This run uses the IHP SG13G2 PDK with a modified .lib file. The gates' delay, capacitance and power values were changed, so the results differ from those of the original IHP SG13G2. The other PDK files (.lef, .gds, wire RC) are unchanged.

**src/rtl/multicycle_controller.sv**
```systemverilog
// Moore control FSM for the multicycle RV32I datapath: sequences fetch/decode/execute/memory/writeback,
// drives every mux select and write enable, stalls on mem_ready, traps on unknown opcodes, counts retirements.
module multicycle_controller #(
  parameter int CNT_W = 32
) (
  input  logic             clk,
  input  logic             reset_n,
  input  logic [6:0]       op,
  input  logic             branch_taken,
  input  logic             mem_ready,
  output logic             pc_write,
  output logic             adr_src,
  output logic             mem_read,
  output logic             mem_write,
  output logic             ir_write,
  output logic [1:0]       result_src,
  output logic [1:0]       alu_src_a,
  output logic [1:0]       alu_src_b,
  output logic [1:0]       alu_op,
  output logic [2:0]       imm_src,
  output logic             reg_write,
  output logic             illegal_instr,
  output logic [CNT_W-1:0] instret,
  output logic [3:0]       state_o
);

  localparam logic [3:0] S_FETCH    = 4'd0;
  localparam logic [3:0] S_DECODE   = 4'd1;
  localparam logic [3:0] S_MEMADR   = 4'd2;
  localparam logic [3:0] S_MEMREAD  = 4'd3;
  localparam logic [3:0] S_MEMWB    = 4'd4;
  localparam logic [3:0] S_MEMWRITE = 4'd5;
  localparam logic [3:0] S_EXECR    = 4'd6;
  localparam logic [3:0] S_EXECI    = 4'd7;
  localparam logic [3:0] S_LUI      = 4'd8;
  localparam logic [3:0] S_ALUWB    = 4'd9;
  localparam logic [3:0] S_BRANCH   = 4'd10;
  localparam logic [3:0] S_JAL      = 4'd11;
  localparam logic [3:0] S_JALR     = 4'd12;
  localparam logic [3:0] S_JLINK    = 4'd13;
  localparam logic [3:0] S_TRAP     = 4'd14;

  localparam logic [6:0] OP_LOAD  = 7'b0000011;
  localparam logic [6:0] OP_STORE = 7'b0100011;
  localparam logic [6:0] OP_R     = 7'b0110011;
  localparam logic [6:0] OP_I     = 7'b0010011;
  localparam logic [6:0] OP_B     = 7'b1100011;
  localparam logic [6:0] OP_JAL   = 7'b1101111;
  localparam logic [6:0] OP_JALR  = 7'b1100111;
  localparam logic [6:0] OP_LUI   = 7'b0110111;
  localparam logic [6:0] OP_AUIPC = 7'b0010111;

  logic [3:0]       r_state;
  logic [3:0]       w_next;
  logic             r_illegal;
  logic [CNT_W-1:0] r_instret;
  logic             w_retire;
  logic             w_pc_update;
  logic             w_branch;

  always_comb begin
    w_next = r_state;
    case (r_state)
      S_FETCH:    if (mem_ready) w_next = S_DECODE;
      S_DECODE: begin
        case (op)
          OP_LOAD, OP_STORE: w_next = S_MEMADR;
          OP_R:              w_next = S_EXECR;
          OP_I:              w_next = S_EXECI;
          OP_B:              w_next = S_BRANCH;
          OP_JAL:            w_next = S_JAL;
          OP_JALR:           w_next = S_JALR;
          OP_LUI:            w_next = S_LUI;
          OP_AUIPC:          w_next = S_ALUWB;
          default:           w_next = S_TRAP;
        endcase
      end
      S_MEMADR:   w_next = (op == OP_LOAD) ? S_MEMREAD : S_MEMWRITE;
      S_MEMREAD:  if (mem_ready) w_next = S_MEMWB;
      S_MEMWB:    w_next = S_FETCH;
      S_MEMWRITE: if (mem_ready) w_next = S_FETCH;
      S_EXECR, S_EXECI, S_LUI, S_JAL, S_JLINK: w_next = S_ALUWB;
      S_ALUWB, S_BRANCH: w_next = S_FETCH;
      S_JALR:     w_next = S_JLINK;
      S_TRAP:     w_next = S_TRAP;
      default:    w_next = S_FETCH;
    endcase
  end

  // Only completed instructions return to FETCH from these states; a trap never does.
  assign w_retire = (w_next == S_FETCH) &&
                    (r_state inside {S_MEMWB, S_MEMWRITE, S_ALUWB, S_BRANCH});

  always_ff @(posedge clk or negedge reset_n) begin
    if (!reset_n) begin
      r_state   <= S_FETCH;
      r_instret <= '0;
      r_illegal <= 1'b0;
    end else begin
      r_state   <= w_next;
      r_illegal <= r_illegal | (w_next == S_TRAP);
      if (w_retire) r_instret <= r_instret + CNT_W'(1);
    end
  end

  always_comb begin
    adr_src     = 1'b0;
    mem_read    = 1'b0;
    mem_write   = 1'b0;
    ir_write    = 1'b0;
    result_src  = 2'b00;
    alu_src_a   = 2'b00;
    alu_src_b   = 2'b00;
    alu_op      = 2'b00;
    reg_write   = 1'b0;
    w_pc_update = 1'b0;
    w_branch    = 1'b0;
    case (r_state)
      S_FETCH: begin
        mem_read    = 1'b1;
        alu_src_b   = 2'b10;
        result_src  = 2'b10;
        ir_write    = mem_ready;
        w_pc_update = mem_ready;
      end
      S_DECODE: begin
        alu_src_a = 2'b01;
        alu_src_b = 2'b01;
      end
      S_MEMADR: begin
        alu_src_a = 2'b10;
        alu_src_b = 2'b01;
      end
      S_MEMREAD: begin
        adr_src  = 1'b1;
        mem_read = 1'b1;
      end
      S_MEMWB: begin
        result_src = 2'b01;
        reg_write  = 1'b1;
      end
      S_MEMWRITE: begin
        adr_src   = 1'b1;
        mem_write = 1'b1;
      end
      S_EXECR: begin
        alu_src_a = 2'b10;
        alu_op    = 2'b10;
      end
      S_EXECI: begin
        alu_src_a = 2'b10;
        alu_src_b = 2'b01;
        alu_op    = 2'b10;
      end
      S_LUI: begin
        alu_src_b = 2'b01;
        alu_op    = 2'b11;
      end
      S_ALUWB: reg_write = 1'b1;
      S_BRANCH: begin
        alu_src_a = 2'b10;
        alu_op    = 2'b01;
        w_branch  = 1'b1;
      end
      S_JAL: begin
        alu_src_a   = 2'b01;
        alu_src_b   = 2'b10;
        w_pc_update = 1'b1;
      end
      S_JALR: begin
        alu_src_a   = 2'b10;
        alu_src_b   = 2'b01;
        result_src  = 2'b10;
        w_pc_update = 1'b1;
      end
      S_JLINK: begin
        alu_src_a = 2'b01;
        alu_src_b = 2'b10;
      end
      default: ;
    endcase
  end

  always_comb begin
    case (op)
      OP_STORE:         imm_src = 3'b001;
      OP_B:             imm_src = 3'b010;
      OP_JAL:           imm_src = 3'b011;
      OP_LUI, OP_AUIPC: imm_src = 3'b100;
      default:          imm_src = 3'b000;
    endcase
  end

  assign pc_write      = w_pc_update | (w_branch & branch_taken);
  assign illegal_instr = r_illegal;
  assign instret       = r_instret;
  assign state_o       = r_state;

endmodule

```
**config.mk**
```make
export PLATFORM = ihp-sg13g2
export DESIGN_NAME = multicycle_controller
export DESIGN_NICKNAME = d
export VERILOG_FILES = /design/src/rtl/multicycle_controller.sv
export SDC_FILE = /design/constraint.sdc
export NUM_CORES = 1
export LEC_CHECK = 0
export CORE_MARGIN = 22
export CORE_UTILIZATION = 30
export DETAILED_ROUTE_END_ITERATION = 8
export DONT_BUFFER_PORTS = 1
export LIB_FILES = /design/modified/sg13g2_stdcell_typ_1p20V_25C.lib
export PLACE_DENSITY = 0.4
export SYNTH_ARGS = -nofsm -noshare
export SYNTH_HDL_FRONTEND = slang
export SYNTH_SLANG_ARGS = --single-unit
```
**constraint.sdc**
```tcl
create_clock -name clk -period 1.7 [get_ports clk]
set_input_delay 0.255 -clock clk [delete_from_list [all_inputs] [get_ports clk]]
set_output_delay 0.255 -clock clk [all_outputs]
set_load 0.005 [all_outputs]
```
**ihp-sg13g2_excerpts/config.mk**
```make
# Some lines of ihp-sg13g2/config.mk
# A value set with ?= is a default, which the design's own settings replace.
export DONT_USE_CELLS += \
sg13g2_lgcp_1 \
sg13g2_sighold \
sg13g2_slgcp_1 \
sg13g2_dfrbp_2
export MIN_ROUTING_LAYER    ?= Metal2
export MAX_ROUTING_LAYER    ?= Metal5
```
**ihp-sg13g2_excerpts/tech.lef**
```lef
# Some lines of ihp-sg13g2/lef/sg13g2_tech.lef
LAYER Metal2
  TYPE ROUTING ;
  DIRECTION VERTICAL ;
  PITCH 0.48 ;
  WIDTH 0.20 ;
END Metal2
LAYER Metal3
  TYPE ROUTING ;
  DIRECTION HORIZONTAL ;
  PITCH 0.42 ;
  WIDTH 0.20 ;
END Metal3
LAYER Metal4
  TYPE ROUTING ;
  DIRECTION VERTICAL ;
  PITCH 0.48 ;
  WIDTH 0.20 ;
END Metal4
LAYER Metal5
  TYPE ROUTING ;
  DIRECTION HORIZONTAL ;
  PITCH 0.42 ;
  WIDTH 0.20 ;
END Metal5
# Some lines of ihp-sg13g2/lef/sg13g2_stdcell.lef
SITE CoreSite
  CLASS CORE ;
  SIZE 0.48 BY 3.78 ;
END CoreSite
```
**ihp-sg13g2_excerpts/setRC.tcl**
```tcl
# Some lines of ihp-sg13g2/setRC.tcl
# Resistance in kohm and capacitance in pF, per um of wire. Final timing uses extracted values instead.
set_layer_rc -layer Metal2 -resistance 2.53519E-03 -capacitance 1.69121E-04
set_layer_rc -layer Metal3 -resistance 1.54329E-03 -capacitance 1.82832E-04
set_layer_rc -layer Metal4 -resistance 6.31424E-04 -capacitance 1.66454E-04
set_layer_rc -layer Metal5 -resistance 6.84051E-04 -capacitance 8.57431E-05
set_wire_rc -signal -resistance 2.07259E-03 -capacitance 1.73072E-04
set_wire_rc -clock -resistance 2.48603E-03 -capacitance 1.44812E-04
```
**ihp-sg13g2_excerpts/modified/cells.lib**
```liberty
/* modified .lib (not the original values) */
/* Excerpt of the modified library that the flow read. It holds, for a selection of cell families,
   the type with the most total area after synthesis of the first run. It also covers part of the
   worst setup path after synthesis of the first run. Some of that path's arcs have their delay
   table, with only the index points near the path's slews and loads. Where several tables fit an
   arc's edges, the slowest sets its delay; tables that set no delay on this path are left out. The
   other tables are samples, cut to their first index points. Other cells, attributes and tables are
   omitted. */
/* /design/modified/sg13g2_stdcell_typ_1p20V_25C.lib (modified) */
library (sg13g2_stdcell_typ_1p20V_25C) {
  delay_model : table_lookup;
  capacitive_load_unit (1,pf);
  leakage_power_unit : "1pW";
  time_unit : "1ns";
  voltage_unit : "1V";
  nom_voltage : 1.2;
  power_lut_template (POWER_7x7ds1) {
    variable_1 : input_transition_time;
    variable_2 : total_output_net_capacitance;
  }
  lu_table_template (TIMING_DELAY_7x7ds1) {
    variable_1 : input_net_transition;
    variable_2 : total_output_net_capacitance;
  }
  power_lut_template (passive_POWER_7x1ds1) {
    variable_1 : input_transition_time;
  }
  cell (sg13g2_a21oi_1) {
    area : 9.072;
    cell_leakage_power : 115.622;
    pin (Y) {
      direction : "output";
      function : "!((A1*A2)+B1)";
      max_capacitance : 0.3;
    }
    pin (A1) {
      direction : "input";
      capacitance : 0.00364684;
    }
    pin (A2) {
      direction : "input";
      capacitance : 0.00368988;
    }
    pin (B1) {
      direction : "input";
      capacitance : 0.00348273;
    }
  }
  cell (sg13g2_a21oi_2) {
    area : 14.5152;
    pin (Y) {
      direction : "output";
      function : "!((A1*A2)+B1)";
      max_capacitance : 0.6;
      timing () {
        related_pin : "A2";
        timing_sense : negative_unate;
        timing_type : combinational;
        cell_fall (TIMING_DELAY_7x7ds1) {
          index_1 ("0.174, 0.3294");
          index_2 ("0.001, 0.0468, 0.078");
          values ( \
            "0.103098, 0.24702, 0.327136", \
            "0.132435, 0.310435, 0.399845" \
          );
        }
      }
    }
    pin (A1) {
      direction : "input";
      capacitance : 0.00703378;
    }
    pin (A2) {
      direction : "input";
      capacitance : 0.00735714;
    }
    pin (B1) {
      direction : "input";
      capacitance : 0.00682453;
    }
  }
  cell (sg13g2_and4_1) {
    area : 14.5152;
    cell_leakage_power : 281.032;
    pin (X) {
      direction : "output";
      function : "(A*B*C*D)";
      max_capacitance : 0.3;
      timing () {
        related_pin : "A";
        timing_sense : positive_unate;
        timing_type : combinational;
        cell_rise (TIMING_DELAY_7x7ds1) {
          index_1 ("0.0186, 0.0966");
          index_2 ("0.001, 0.0234");
          values ( \
            "0.122886, 0.212382", \
            "0.155369, 0.245606" \
          );
        }
      }
    }
    pin (A) {
      direction : "input";
      capacitance : 0.00246456;
    }
    pin (B) {
      direction : "input";
      capacitance : 0.00259562;
    }
    pin (C) {
      direction : "input";
      capacitance : 0.00259084;
    }
    pin (D) {
      direction : "input";
      capacitance : 0.00259912;
    }
  }
  cell (sg13g2_buf_1) {
    area : 7.2576;
    cell_leakage_power : 201.88;
    pin (X) {
      direction : "output";
      function : "A";
      max_capacitance : 0.3;
    }
    pin (A) {
      direction : "input";
      capacitance : 0.00264817;
    }
  }
  cell (sg13g2_buf_8) {
    area : 23.5872;
    pin (X) {
      direction : "output";
      function : "A";
      max_capacitance : 2.4;
      timing () {
        related_pin : "A";
        timing_sense : positive_unate;
        timing_type : combinational;
        cell_rise (TIMING_DELAY_7x7ds1) {
          index_1 ("0.0186, 0.0966");
          index_2 ("0.001, 0.1872");
          values ( \
            "0.0782186, 0.180195", \
            "0.13115, 0.234773" \
          );
        }
      }
    }
    pin (A) {
      direction : "input";
      capacitance : 0.010022;
    }
  }
  cell (sg13g2_dfrbpq_1) {
    area : 48.9888;
    cell_leakage_power : 709.617;
    pin (Q) {
      direction : "output";
      function : "IQ";
      max_capacitance : 0.3;
      timing () {
        related_pin : "CLK";
        timing_sense : non_unate;
        timing_type : rising_edge;
        cell_rise (TIMING_DELAY_7x7ds1) {
          index_1 ("0.0186, 0.0966");
          index_2 ("0.001, 0.0234");
          values ( \
            "0.179759, 0.254789", \
            "0.222965, 0.298657" \
          );
        }
      }
    }
    pin (CLK) {
      direction : "input";
      capacitance : 0.00276968;
      internal_power () {
        rise_power (passive_POWER_7x1ds1) {
          index_1 ("0.0186, 0.0966");
          values ( \
            "0.0121515, 0.0117266" \
          );
        }
      }
    }
    pin (D) {
      direction : "input";
      capacitance : 0.00141962;
    }
    pin (RESET_B) {
      direction : "input";
      capacitance : 0.00508666;
    }
    ff (IQ,IQN) {
      clear : "RESET_B'";
      clocked_on : "CLK";
      next_state : "D";
    }
  }
  cell (sg13g2_inv_1) {
    area : 5.4432;
    cell_leakage_power : 64.8933;
    pin (Y) {
      direction : "output";
      function : "!(A)";
      max_capacitance : 0.3;
      timing () {
        related_pin : "A";
        timing_sense : negative_unate;
        timing_type : combinational;
        cell_rise (TIMING_DELAY_7x7ds1) {
          index_1 ("0.0186, 0.0966, 0.174");
          index_2 ("0.001, 0.0234");
          values ( \
            "0.0222099, 0.0916887", \
            "0.0430201, 0.137569", \
            "0.053416, 0.173912" \
          );
        }
      }
    }
    pin (A) {
      direction : "input";
      capacitance : 0.00389973;
    }
  }
  cell (sg13g2_mux2_1) {
    area : 18.144;
    cell_leakage_power : 273.436;
    pin (X) {
      direction : "output";
      function : "(!S*A0)+(S*A1)";
      max_capacitance : 0.3;
      timing () {
        related_pin : "A0";
        timing_sense : positive_unate;
        timing_type : combinational;
        cell_rise (TIMING_DELAY_7x7ds1) {
          index_1 ("0.0186, 0.0966");
          index_2 ("0.001, 0.0234");
          values ( \
            "0.080873, 0.153164", \
            "0.117227, 0.189858" \
          );
        }
      }
    }
    pin (A0) {
      direction : "input";
      capacitance : 0.00250249;
    }
    pin (A1) {
      direction : "input";
      capacitance : 0.00259615;
    }
    pin (S) {
      direction : "input";
      capacitance : 0.00454528;
    }
  }
  cell (sg13g2_nand2_1) {
    area : 7.2576;
    cell_leakage_power : 81.2456;
    pin (Y) {
      direction : "output";
      function : "!(A*B)";
      max_capacitance : 0.3;
    }
    pin (A) {
      direction : "input";
      capacitance : 0.00282821;
    }
    pin (B) {
      direction : "input";
      capacitance : 0.00291856;
    }
  }
  cell (sg13g2_nand2b_2) {
    area : 14.5152;
    pin (Y) {
      direction : "output";
      function : "!(!A_N*B)";
      max_capacitance : 0.6;
      timing () {
        related_pin : "B";
        timing_sense : negative_unate;
        timing_type : combinational;
        cell_fall (TIMING_DELAY_7x7ds1) {
          index_1 ("0.0186, 0.0966, 0.174");
          index_2 ("0.001, 0.0468, 0.078");
          values ( \
            "0.0296962, 0.139424, 0.211483", \
            "0.0524323, 0.184006, 0.256879", \
            "0.0650629, 0.222755, 0.300066" \
          );
        }
      }
    }
    pin (A_N) {
      direction : "input";
      capacitance : 0.00215569;
    }
    pin (B) {
      direction : "input";
      capacitance : 0.00550335;
    }
  }
  cell (sg13g2_nor4_1) {
    area : 10.8864;
    cell_leakage_power : 196.531;
    pin (Y) {
      direction : "output";
      function : "!(A+B+C+D)";
      max_capacitance : 0.3;
      timing () {
        related_pin : "A";
        timing_sense : negative_unate;
        timing_type : combinational;
        cell_rise (TIMING_DELAY_7x7ds1) {
          index_1 ("0.0186, 0.0966, 0.174");
          index_2 ("0.001, 0.0234");
          values ( \
            "0.135568, 0.447644", \
            "0.165158, 0.478147", \
            "0.184874, 0.500739" \
          );
        }
      }
      internal_power () {
        related_pin : "D";
        rise_power (POWER_7x7ds1) {
          index_1 ("0.0186, 0.0966");
          index_2 ("0.001, 0.0234");
          values ( \
            "0.00325186, 0.00352879", \
            "0.00309936, 0.00332013" \
          );
        }
      }
    }
    pin (A) {
      direction : "input";
      capacitance : 0.00262834;
    }
    pin (B) {
      direction : "input";
      capacitance : 0.00264264;
    }
    pin (C) {
      direction : "input";
      capacitance : 0.00261565;
    }
    pin (D) {
      direction : "input";
      capacitance : 0.00249268;
    }
  }
  cell (sg13g2_o21ai_1) {
    area : 9.072;
    cell_leakage_power : 183.628;
    pin (Y) {
      direction : "output";
      function : "!((A1+A2)*B1)";
      max_capacitance : 0.3;
      timing () {
        related_pin : "A2";
        timing_sense : negative_unate;
        timing_type : combinational;
        cell_rise (TIMING_DELAY_7x7ds1) {
          index_1 ("0.0186, 0.0966, 0.174");
          index_2 ("0.001, 0.0234");
          values ( \
            "0.102347, 0.378637", \
            "0.15382, 0.440986", \
            "0.189948, 0.501891" \
          );
        }
      }
    }
    pin (A1) {
      direction : "input";
      capacitance : 0.00340527;
    }
    pin (A2) {
      direction : "input";
      capacitance : 0.00337401;
    }
    pin (B1) {
      direction : "input";
      capacitance : 0.00324173;
    }
  }
  cell (sg13g2_or2_1) {
    area : 9.072;
    cell_leakage_power : 178.087;
    pin (X) {
      direction : "output";
      function : "(A+B)";
      max_capacitance : 0.3;
      timing () {
        related_pin : "A";
        timing_sense : positive_unate;
        timing_type : combinational;
        cell_rise (TIMING_DELAY_7x7ds1) {
          index_1 ("0.0186, 0.0966");
          index_2 ("0.001, 0.0234");
          values ( \
            "0.0670764, 0.145586", \
            "0.111301, 0.190433" \
          );
        }
      }
    }
    pin (A) {
      direction : "input";
      capacitance : 0.00249344;
    }
    pin (B) {
      direction : "input";
      capacitance : 0.00232009;
    }
  }
  cell (sg13g2_xor2_1) {
    area : 14.5152;
    cell_leakage_power : 388.116;
    pin (X) {
      direction : "output";
      function : "(A^B)";
      max_capacitance : 0.3;
      timing () {
        related_pin : "B";
        timing_sense : positive_unate;
        timing_type : combinational;
        when : "!A";
        cell_rise (TIMING_DELAY_7x7ds1) {
          index_1 ("0.174, 0.3294");
          index_2 ("0.001, 0.0234");
          values ( \
            "0.182279, 0.369232", \
            "0.227233, 0.414644" \
          );
        }
      }
      internal_power () {
        related_pin : "B";
        rise_power (POWER_7x7ds1) {
          index_1 ("0.0186, 0.0966, 0.174");
          index_2 ("0.001, 0.0234");
          values ( \
            "0.00756998, 0.00712394", \
            "0.0068276, 0.00676847", \
            "0.00666179, 0.00668436" \
          );
        }
      }
    }
    pin (A) {
      direction : "input";
      capacitance : 0.00540055;
    }
    pin (B) {
      direction : "input";
      capacitance : 0.00482747;
    }
  }
}
```
(results with the modified .lib)
== Use of the excerpt's cells after synthesis of the first run ==
Instances and area
  dfrbpq_1: number 37, area 1812.6 um^2
  xor2_1: number 24, area 348.4 um^2
  nor4_1: number 24, area 261.3 um^2
  nand2_1: number 24, area 174.2 um^2
  o21ai_1: number 18, area 163.3 um^2
  inv_1: number 14, area 76.2 um^2
  a21oi_1: number 8, area 72.6 um^2
  and4_1: number 4, area 58.1 um^2
  buf_1: number 8, area 58.1 um^2
  or2_1: number 5, area 45.4 um^2
  buf_8: number 1, area 23.6 um^2
  mux2_1: number 1, area 18.1 um^2
  a21oi_2: number 1, area 14.5 um^2
  nand2b_2: number 1, area 14.5 um^2
  types not in the excerpt (19): number 101, area 1068.6 um^2
  total: number 271, area 4209.4 um^2

== Slew, load and delay along the worst setup path after synthesis of the first run ==
OpenSTA, ideal clock, no wires.
Launch
  kind: flip-flop to flip-flop
  launch clock arrival: 0.0000 ns
Arcs
  dfrbpq_1: timing arc CLK -> Q, edges rise -> rise, input slew 0.0000 ns, fanout 2, load 0.0152 pF, arc delay 0.2169 ns, arrival at the output 0.2169 ns
  buf_8: timing arc A -> X, edges rise -> rise, input slew 0.0824 ns, fanout 10, load 0.0316 pF, arc delay 0.1385 ns, arrival at the output 0.3554 ns
  nand2b_2: timing arc B -> Y, edges rise -> fall, input slew 0.0447 ns, fanout 4, load 0.0116 pF, arc delay 0.0643 ns, arrival at the output 0.4197 ns
  o21ai_1: timing arc A2 -> Y, edges fall -> rise, input slew 0.0552 ns, fanout 1, load 0.0075 pF, arc delay 0.2078 ns, arrival at the output 0.6274 ns
  a21oi_2: timing arc A2 -> Y, edges rise -> fall, input slew 0.1983 ns, fanout 5, load 0.0166 pF, arc delay 0.1586 ns, arrival at the output 0.7860 ns
  buf_4: timing arc A -> X, edges fall -> fall, input slew 0.1029 ns, fanout 10, load 0.0290 pF, arc delay 0.1703 ns, arrival at the output 0.9564 ns
  nor4_1: timing arc A -> Y, edges fall -> rise, input slew 0.0550 ns, fanout 1, load 0.0049 pF, arc delay 0.2038 ns, arrival at the output 1.1602 ns
  xor2_1: timing arc B -> X, edges rise -> rise, input slew 0.1957 ns, fanout 1, load 0.0014 pF, arc delay 0.1920 ns, arrival at the output 1.3522 ns
End of the path
  arrival: 1.3522 ns
  data required time: 1.5477 ns
  setup slack: 0.1955 ns

(results with the modified .lib)
==> results.md, run 1 <==
- CP max-delay cell: dfrbpq_2
- Yosys top cell by area: dfrbpq_1
- Rows: 31
- Worst-skew pair later-pin latency: about 350 ps
- RSZ-0062 raised after global routing: true
- Commonest non-fill, non-tap cell in the layout: buf_1
- Switching pwr: between 0.001 and 0.0015 W
- Worst Setup Slack, final: 26.86 ps
- #FFs+latches synth: 37
- Switching Fraction: 32.93%
- Diodes inserted: 0
- Mapped cell area: approximately 4200 um^2
- Core area: between 10000 and 15000 um^2
- Slew Viols, Final: 0
- Clk buf depth: 2
- Post-route ant nets: 0
- Clock transition at path regs: 60 ps
- CTS tree: done
- Syn Inst Count: between 200 and 300
- Worst setup SP type: flip-flop
- Worst Skew: 5.599 ps
- Final HPWL DP: ~7.4 mm
- Top cell type's share of synthesized area: 43.06%
- Status: finished, violations left
- Most frequent cells in the layout: 49 x buf_1, 33 x dfrbpq_1, 24 x xor2_1
- Pwr Density: 680.0 nW/um^2
- CTS root buf: buf_4
- P_leak: 794.1 nW
- Vias in the first global route: 2183
- Internal power: 0.002463 W
- Worst path top cell family by delay: buffers and inverters
- Crit-path max FO: 6
- DRC Markers: 0
- Post-Route WL: 9.934 mm
- Critical path data required time: 1440 ps
- Synthesis Warnings: 1
- Final period util: 98.42%
- Failing checks: max-fanout violations
- Setup CP Type: flip-flop to primary output
- Area grow syn2layout: 28.32%
- Final hold vios: 0
- Die extent in y: 162.5 um
- Worst Tran Pin Value: 636.5 ps
- Antenna violations before repair: 0
- Die Area: 26390 um^2
- Max-fanout violation count: 1
- Critical path data arrival time: 1420 ps
- Buffers & Inverters on Critical Path: 2
- Max cap viols: 0
- Wirelength per Cell: 29.05 um
- Yosys cell types: 33
- Sequential cell area fraction in the yosys report: 43.06%
- Initial Util: 30.42%
- Dominant cells by area after synthesis: dfrbpq_1 43%, xor2_1 8.3%, nor4_1 6.2%
- CP max stage delay: 250 ps
- FILL cells: between 800 and 900
- IO Count: 65
- Num tapcells: 0
- Largest net degree at the start of global routing: 38
- Cell breakdown of the critical path: buf_8 -> buf_16 -> nand2b_2 -> nand2_2 -> mux2_1 -> o21ai_1
- Logic pwr share: a little under half
- CTS Buf Count: 9
- Setup Total Neg Slack: 0 ps
- H-Tree Depth: 3
- Drt pass-1 iters: 4
- F_max: roughly 600 MHz
- Min Hold Slack: 15.68 ps
- Worst slack at placement: 6.186 ps
- Total power: 0.003673 W
- Port bufs: 0
- Total gr overflow: 0
- Setup violators final: 0
- Clock network fraction of total power: 10.9%
- Max VDD drop: 5.571 mV
- Mapped Nets: 282
- Vias per inst: about 6.1
- All-Layer GR Usage: just over 5%
- Fraction of layout cells with a size suffix above 1: 21.35%
- Final core utilization: 39.04%
- Hold crit path type: input port to asynchronous set/reset pin
- First-pass GRT wire length: around 15 mm
- Final Net Count: 352
- Routed via count: 2093
- Die X: 162.5 um
- Max_slew headroom: 74.61%
- Minimum clock period after layout: 1673 ps
- Synth Area per Inst: approximately 16 um^2
- Critical Path End Type: primary output
- Routability-driven placement congestion ratio: 0.5052
- Clock Sinks: 37
- Initial drt markers: 105
- Sequential share of power: 42.5%
-- cell type report --
type | instances | area (um^2) | area share (%)
Clock buffer | 12 | 157.9 | 2.922
Inverter | 14 | 76.20 | 1.411
Multi-Input combinational cell | 204 | 2410 | 44.61
Sequential cell | 37 | 1820 | 33.69
Timing Repair Buffer | 75 | 938.0 | 17.37
-- state kept, by name, indices dropped and copies added, names as in the netlist --
| signal | flops |
|---|---|
| illegal_instr | 1 |
| instret | 32 |
| state_o | 4 |
-- timing repair --
item | in CTS | in global routing
hold endpoints to repair | 0 | 15
pin swaps | 7 | 33
resized for setup | 33 | 38
endpoints found under the setup margin | 12 | 39
hold buffers | 0 | 3
setup buffers | 5 | 9
-- Yosys cell counts --
master / count
nor2_1: 14
nand4_1: 6
o21ai_1: 18
a21oi_2: 1
or3_1: 1
dfrbpq_1: 37
nor4_2: 1
buf_4: 3
xnor2_1: 10
xor2_1: 24
nor2b_1: 2
buf_2: 4
nand2_1: 24
a21oi_1: 8
nand2b_1: 15
inv_1: 14
buf_8: 1
and3_1: 1
nor4_1: 24
nand3b_1: 8
a22oi_1: 1
a21o_1: 3
nor3_2: 1
nand3_1: 9
or2_1: 5
or4_1: 2
and2_1: 5
nor3_1: 12
buf_1: 8
a221oi_1: 3
nand2b_2: 1
mux2_1: 1
and4_1: 4
-- through the flow --
step / instances / instance area (um^2)
floorplan: 271 / 4209
global placement: 316 / 4545
detailed placement: 316 / 4545
CTS: 332 / 4935
global route: 342 / 5401
finish: 342 / 5401
-- logic make-up (layout without fill, tap and decap cells) --
| family | after synthesis | count (layout) | share of synthesized area, % |
|---|---|---|---|
| AO/OA/AOI/OAI | 34 | 34 | 8.146 |
| flip-flops | 37 | 37 | 43.06 |
| XOR/XNOR | 34 | 34 | 11.72 |
| buffers and inverters | 30 | 101 | 5.647 |
| multiplexers | 1 | 1 | 0.4310 |
| AND/OR/NAND/NOR | 135 | 135 | 30.99 |
-- power by group through the flow --
stage	registers [W]	logic, W	clock network, W
after floorplan	0.00158	0.000831	0
after global placement	0.00158	0.00127	0
after detailed placement	0.00158	0.00126	0
after CTS	0.00157	0.00143	0.000419
after global routing	0.00157	0.00190	0.000452
final	0.00156	0.00171	0.000401
-- layer usage --
layer | vias up | routed length [um] | track usage (%)
Metal1 | 1117 | - | -
Metal2 | 960 | 5155 | 11.96
Metal5 | - | 0 | 0
Metal4 | 0 | 84 | 0
Metal3 | 16 | 4695 | 8.954
-- worst paths after layout --
path	start	to	slack, ps	cells past startpoint
worst max-delay path	state_o[1]$_DFF_PN0_	alu_src_b[0]	30	6
worst min-delay path	reset_n	instret[15]$_DFFE_PN0P_	20	0
worst max register to register	state_o[3]$_DFF_PN0_	illegal_instr$_DFF_PN0_	60	8
worst min register to register	instret[12]$_DFFE_PN0P_	instret[12]$_DFFE_PN0P_	370	1
max in group asynchronous	reset_n	instret[26]$_DFFE_PN0P_	540	1
min in group clk	op[3]	state_o[0]$_DFF_PN0_	270	3
-- worst register-to-register path: cells and delay by family (launching register included) --
kind | cells | stage delay (ps)
buf+inv | 3 | 400
flops | 1 | 250
compound gates | 4 | 790
simple gates | 1 | 80
Power figures use the tool's default switching activity.
==> inputs of run 2 (changes only) <==
==> constraint.sdc (replaced) <==
create_clock -name clk -period 2.1 [get_ports clk]
set_input_delay 0.315 -clock clk [delete_from_list [all_inputs] [get_ports clk]]
set_output_delay 0.315 -clock clk [all_outputs]
set_load 0.005 [all_outputs]
(results with the modified .lib)
==> run 2 against run 1 <==
  * The run now ends clean
  * Non-clock buffer count shrank 53
  * Register-to-register slack gained 250 ps
  * Sequential share of layout area is 7.4 points higher
  * Flip-flop and latch count stayed put
  * Routed wire length is 9.3% lower
  * Clock power down 19%
  * First-iteration DRC count decreased by 18%
  * Total power down 32%
  * Sequential power is 16% lower
  * Cell count decreased by 15%
  * Utilization fell by 7.2 points
  * Die area stayed put
  * Critical path type unchanged
  * Highest routed layer unchanged
==> results.md, run 2 (synthesis results as in run 1) <==
- Internal power: 0.001678 W (-32%)
- Die X: 162.5 um (unchanged)
- Switching pwr: 0.0008081 W (-33%)
- Setup bufs post-CTS: 0 (-5)
- Routability-driven placement congestion ratio: 0.5095 (+0.85%)
- Clock Sinks: 37 (unchanged)
- Setup CP Type: flip-flop to primary output
- Metal2 GRT Util: 11.37% (-0.59 points)
- Post-Route WL: 9.014 mm (-9.3%)
- Worst-skew pair later-pin latency: 350 ps (about the same)
- Setup Total Neg Slack: 0 ps (unchanged)
- Final HPWL DP: 6.959 mm (-6.4%)
- Crit-path max FO: 8 (+2)
- Critical Path End Type: primary output
- Switching Fraction: 32.49% (-0.44 points)
- DRC Markers: 0 (unchanged)
- Post-route ant nets: 0 (unchanged)
- Drt pass-1 iters: 4 (unchanged)
- P_leak: 852.6 nW (+7.4%)
- Placed cell count: 277 (-12%)
- Final instance area: 4411 um^2 (-18%)
- Initial Util: 30.42% (unchanged)
- F_max: roughly 520 MHz
- Antenna violations before repair: 0 (unchanged)
- Max_slew headroom: 85.98% (+11 points)
- Final period util: 91.98%
- Initial drt markers: 86 (-18%)
- Fraction of layout cells with a size suffix above 1: 8.304% (-13 points)
- CTS tree: done
- Max-fanout violation count: 0 (-1)
- Worst Skew: 8.696 ps (+3.098 ps)
- Wirelength per Cell: 31.19 um (+7.4%)
- Critical path data required time: 1780 ps (+340 ps)
- H-Tree Depth: 3 (unchanged)
- Diodes inserted: 0 (unchanged)
- Port bufs: 0 (unchanged)
- Die Area: 26390 um^2 (unchanged)
- Largest net degree at the start of global routing: 38 (unchanged)
- Critical path data arrival time: 1620 ps (+200 ps)
- Total gr overflow: 0 (unchanged)
- CTS root buf: buf_4
- Most frequent cells in the layout: 36 x dfrbpq_1, 24 x nor4_1, 24 x xor2_1
- Worst setup SP type: flip-flop
- Worst Tran Pin Value: 351.5 ps (-285.0 ps)
- Clock transition at path regs: 60 ps (about the same)
- Clock network fraction of total power: 13.0% (+2.1 points)
- Cell breakdown of the critical path: buf_8 -> buf_2 -> nand2b_1 -> nand2_1 -> mux2_1 -> o21ai_1
- CTS Buf Count: 9 (unchanged)
- Max FFs per register: 32 (unchanged)
- IO Count: 65 (unchanged)
- Max cap viols: 0 (unchanged)
- CP max-delay cell: dfrbpq_1
- Routed via count: 1896 (-9.4%)
- Area grow syn2layout: 4.785%
- RSZ-0062 raised after global routing: false
- Global route hottest layer: Metal2
- # hold bufs at CTS: 0 (unchanged)
- Max VDD drop: 3.310 mV (-41%)
- Commonest non-fill, non-tap cell in the layout: dfrbpq_1
- Metal3 track demand over resource: 8.516% (-0.44 points)
- CP max stage delay: 300 ps (+50 ps)
- Logic pwr share: 34.4% (-12 points)
- Core area: 13840 um^2 (unchanged)
- Vias in the first global route: 2070 (-5.2%)
- All-Layer GR Usage: 4.895% (-0.25 points)
- Post-route insts no fill: 289 (-15%)
- Rows: 31 (unchanged)
- Post-DP Area: 4209 um^2 (-7.4%)
- Setup violators final: 0 (unchanged)
- Pwr Density: 563.9 nW/um^2 (-17%)
- FILL cells: 928 (+5.3%)
- Status: complete, no violations
- Final Net Count: 299 (-15%)
- Slew Viols, Final: 0 (unchanged)
- Hold crit path type: input port to asynchronous set/reset pin
- Sequential share of power: 52.5% (+10 points)
- Min Hold Slack: 76.36 ps (+60.67 ps)
- Final core utilization: 31.88% (-7.2 points)
- Vias per inst: 6.561 (+7.2%)
- GR Util Metal4: 0% (unchanged)
- Num tapcells: 0 (unchanged)
- Clk buf depth: 2 (unchanged)
- Die extent in y: 162.5 um (unchanged)
- Minimum clock period after layout: 1931 ps
- Final hold vios: 0 (unchanged)
- First-pass GRT wire length: 14.21 mm (-5.9%)
## run 2: changes by cell type in the layout (fill, tap and decap cells not counted), sizes merged
cell	change
buf	-50
dlygate4sd3	-3
## run 2: critical path: cells and delay by family (launching register included)
kind,cells,cell delay [ps]
buffers and inverters,2,330
DFF,1,300
muxes,1,150
AOI/OAI and AO/OA,1,220
and+or+nand+nor,2,260
## run 2: metrics by stage
stage	setup slack, ps	power (W)
2_1_floorplan	595.5	0.001951
3_3_place_gp	243.2	0.002176
3_5_place_dp	223.3	0.002173
4_1_cts	76.80	0.002522
5_1_grt	5.677	0.002677
6_report	168.5	0.002487
## run 2: cell type report
class	count	area, um^2	area share [%]
multi-input combinational	204	2165	49.07
timing repair buffer	22	197.8	4.484
sequential	37	1814	41.14
inverter	14	76.20	1.728
clock buffer	12	157.9	3.579
## run 2: repair_timing
item / CTS / global route
setup endpoints to repair: 3 / 3
resized for setup: 6 / 4
pin swaps: 1 / 3
## run 2: per-layer routing
layer,routed length [um],up-vias
Metal5,0,-
Metal4,83,0
Metal3,4444,13
Metal2,4487,872
Metal1,-,1011
## run 2: final timing paths
path | start | endpoint | slack (ps) | cells past startpoint
hold reg to reg | instret[31]$_DFFE_PN0P_ | instret[31]$_DFFE_PN0P_ | 380 | 1
hold / removal | reset_n | instret[27]$_DFFE_PN0P_ | 80 | 0
setup reg to reg | state_o[2]$_DFF_PN0_ | illegal_instr$_DFF_PN0_ | 310 | 7
setup / recovery | state_o[1]$_DFF_PN0_ | alu_src_b[0] | 170 | 6
max in group asynchronous | reset_n | instret[9]$_DFFE_PN0P_ | 1990 | 0
min in group clk | op[0] | state_o[1]$_DFF_PN0_ | 280 | 4
## run 2: power groups by stage
stage / sequential [W] / combinational (W) / clock (W)
3_3_place_gp: 0.00133 / 0.000850 / 0
4_1_cts: 0.00131 / 0.000867 / 0.000342
5_1_grt: 0.00133 / 0.000982 / 0.000369
3_5_place_dp: 0.00133 / 0.000847 / 0
6_report: 0.00131 / 0.000856 / 0.000324
2_1_floorplan: 0.00128 / 0.000673 / 0
==> inputs of run 3 (changes only) <==
--- a/config.mk
+++ b/config.mk
@@ -5,12 +5,13 @@
 export SDC_FILE = /design/constraint.sdc
 export NUM_CORES = 1
 export LEC_CHECK = 0
+export BUFFER_PORTS_ARGS = -buffer_cell sg13g2_buf_2
 export CORE_MARGIN = 22
 export CORE_UTILIZATION = 30
+export CTS_CLUSTER_SIZE = 8
 export DETAILED_ROUTE_END_ITERATION = 8
-export DONT_BUFFER_PORTS = 1
 export LIB_FILES = /design/modified/sg13g2_stdcell_typ_1p20V_25C.lib
-export PLACE_DENSITY = 0.4
+export PLACE_DENSITY = 0.46
 export SYNTH_ARGS = -nofsm -noshare
 export SYNTH_HDL_FRONTEND = slang
 export SYNTH_SLANG_ARGS = --single-unit
(results with the modified .lib)
==> run 3 against run 2 <==
  * Setup slack improved by 32 ps
  * Clock power about the same
  * Flip-flop and latch count unchanged
  * Cell count increased by 25%
  * Total power increased by 6.2%
  * Count of clock-buffer cells in the layout unchanged
  * Register-to-register slack about the same
  * First-iteration DRC count decreased by 5.8%
  * Via count increased by 12%
  * Global-route usage about the same
  * Critical path type unchanged
  * Critical endpoint is now alu_src_a[1]
  * Largest power group unchanged
==> results.md, run 3 (synthesis results as in run 1) <==
- Initial Util: 30.42% (unchanged)
- Die X: 162.5 um (unchanged)
- CP max stage delay: 290 ps (about the same)
- Metal4 WL: 16 um (-81%)
- Storage cell area: 1818 um^2 (+0.20%)
- Die extent in y: 162.5 um (unchanged)
- Die Area: 26390 um^2 (unchanged)
- Clock transition at path regs: 60 ps (about the same)
- Buffers & Inverters on Critical Path: 3 (+1)
- Vias per inst: 5.900 (-10%)
- Worst setup SP type: flip-flop
- Worst-skew pair later-pin latency: 350 ps (about the same)
- Worst Skew: 8.145 ps (-0.5516 ps)
- Max cap viols: 0 (unchanged)
- DRC Markers: 0 (unchanged)
- Setup violators final: 0 (unchanged)
- Critical Path End Type: primary output
- Num tapcells: 0 (unchanged)
- CTS root buf: buf_4
- Total gr overflow: 0 (unchanged)
- Rows: 31 (unchanged)
- Port bufs: 64 (+64)
- Antenna violations before repair: 0 (unchanged)
- CP max-delay cell: dfrbpq_1
- Hold crit path type: input port to asynchronous set/reset pin
- Wirelength per Cell: 25.90 um (-17%)
- Commonest non-fill, non-tap cell in the layout: buf_2
- Routed via count: 2124 (+12%)
- Status: complete, no violations
- Post-route ant nets: 0 (unchanged)
- CTS Buf Count: 9 (unchanged)
- Area grow syn2layout: 19.78%
- First-pass GRT wire length: 14.54 mm (+2.3%)
- Diodes inserted: 0 (unchanged)
- Setup Total Neg Slack: 0 ps (unchanged)
- Final Net Count: 370 (+24%)
- Routability-driven placement congestion ratio: 0.5288 (+3.8%)
- Slew Viols, Final: 0 (unchanged)
- FILL cells: 916 (-1.3%)
- RSZ-0062 raised after global routing: false
- Max FFs per register: 32 (unchanged)
- Setup CP Type: flip-flop to primary output
- Initial drt markers: 81 (-5.8%)
- CTS tree: done
- Worst path top cell family by delay: buffers and inverters
- Total power: 0.002642 W (+6.2%)
- Max_slew headroom: 86.44% (+0.46 points)
- F_max: 526.5 MHz (+1.7%)
- Critical path data arrival time: 1580 ps (-40 ps)
- Vias in the first global route: 2222 (+7.3%)
- Max VDD drop: 4.519 mV (+37%)
- Most frequent cells in the layout: 73 x buf_2, 34 x dfrbpq_1, 24 x nor4_1, 24 x xor2_1, 23 x nand2_1
- Fraction of layout cells with a size suffix above 1: 25.83% (+18 points)
- Core area: 13840 um^2 (unchanged)
- Clock Sinks: 37 (unchanged)
- Minimum clock period after layout: 1899 ps (-32.12 ps)
- Max-fanout violation count: 0 (unchanged)
- P_leak: 811.5 nW (-4.8%)
- All-Layer GR Usage: 4.891% (about the same)
- Wire length on Metal3: 4.020 mm (-9.5%)
- Largest net degree at the start of global routing: 9 (-76%)
- Final period util: 90.45% (-1.5 points)
- Post-Route WL: 9.325 mm (+3.5%)
- Crit-path max FO: 7 (-1)
- Final HPWL DP: 7.300 mm (+4.9%)
- IO Count: 65 (unchanged)
- # hold bufs at CTS: 0 (unchanged)
- H-Tree Depth: 3 (unchanged)
- Clk buf depth: 2 (unchanged)
- Footprint of the multi-input gates: 2165 um^2 (unchanged)
- Drt pass-1 iters: 4 (unchanged)
- Critical path data required time: 1780 ps (about the same)
- DRT Metal2 WL: 5.288 mm (+18%)
- Final core utilization: 36.44% (+4.6 points)
- Pwr Density: 524.1 nW/um^2 (-7.1%)
- Final hold vios: 0 (unchanged)
- Worst Tran Pin Value: 339.9 ps (-11.65 ps)
- Cell breakdown of the critical path: buf_2 -> nand2_1 -> o21ai_1 -> inv_1 -> o21ai_1 -> buf_2
-- run 3: changes by cell type in the layout (fill, tap and decap cells not counted), sizes merged --
cell and change:
buf +71
-- run 3: timing repair --
item / 4_1_cts / 5_1_grt
setup buffers: 0 / 0
endpoints found under the hold margin: 0 / 0
pin swaps: 0 / 1
endpoints found under the setup margin: 6 / 7
gates resized for setup: 3 / 12
-- run 3: worst paths after layout --
path	startpoint	to	slack [ps]	depth (start not counted)
max in group asynchronous	reset_n	instret[17]$_DFFE_PN0P_	1110	3
worst max-delay path	state_o[2]$_DFF_PN0_	alu_src_a[1]	200	6
worst min register to register	instret[31]$_DFFE_PN0P_	instret[31]$_DFFE_PN0P_	350	1
worst max register to register	state_o[3]$_DFF_PN0_	instret[21]$_DFFE_PN0P_	320	6
worst min-delay path	reset_n	instret[26]$_DFFE_PN0P_	290	1
min in group clk	instret[31]$_DFFE_PN0P_	instret[31]$_DFFE_PN0P_	350	1
-- run 3: layout make-up --
class                           instances  share of cell area [%]
Inverter                               14                   1.511
Clock buffer                           12                   3.131
Sequential cell                        37                   36.06
Multi-Input combinational cell        204                   42.93
Timing Repair Buffer                   93                   16.37
-- run 3: through the flow --
stage          instance area [um^2]  std cells  hold WS, ps  worst slack [ps]
6_report                       5042        360        288.9             200.6
5_1_grt                        5042        360        287.8             26.10
3_5_place_dp                   4841        348        334.0             293.9
4_1_cts                        5004        360        287.8             37.49
3_3_place_gp                   4841        348        337.7             273.0
2_1_floorplan                  4209        271        322.9             595.5
-- run 3: layer usage --
metal / up-vias / GRT usage, % / share of wire (%)
Metal5: - / 0 / 0
Metal4: 0 / 0 / 0.17
Metal3: 10 / 7.533 / 43
Metal2: 960 / 12.64 / 57
Metal1: 1154 / - / -
-- run 3: power by group --
part	internal, W	switching [W]	total [W]
Combinational	0.000432	0.000585	0.00102
Sequential	0.00120	0.000104	0.00130
Clock	0.000154	0.000169	0.000323
Total	0.00178	0.000857	0.00264
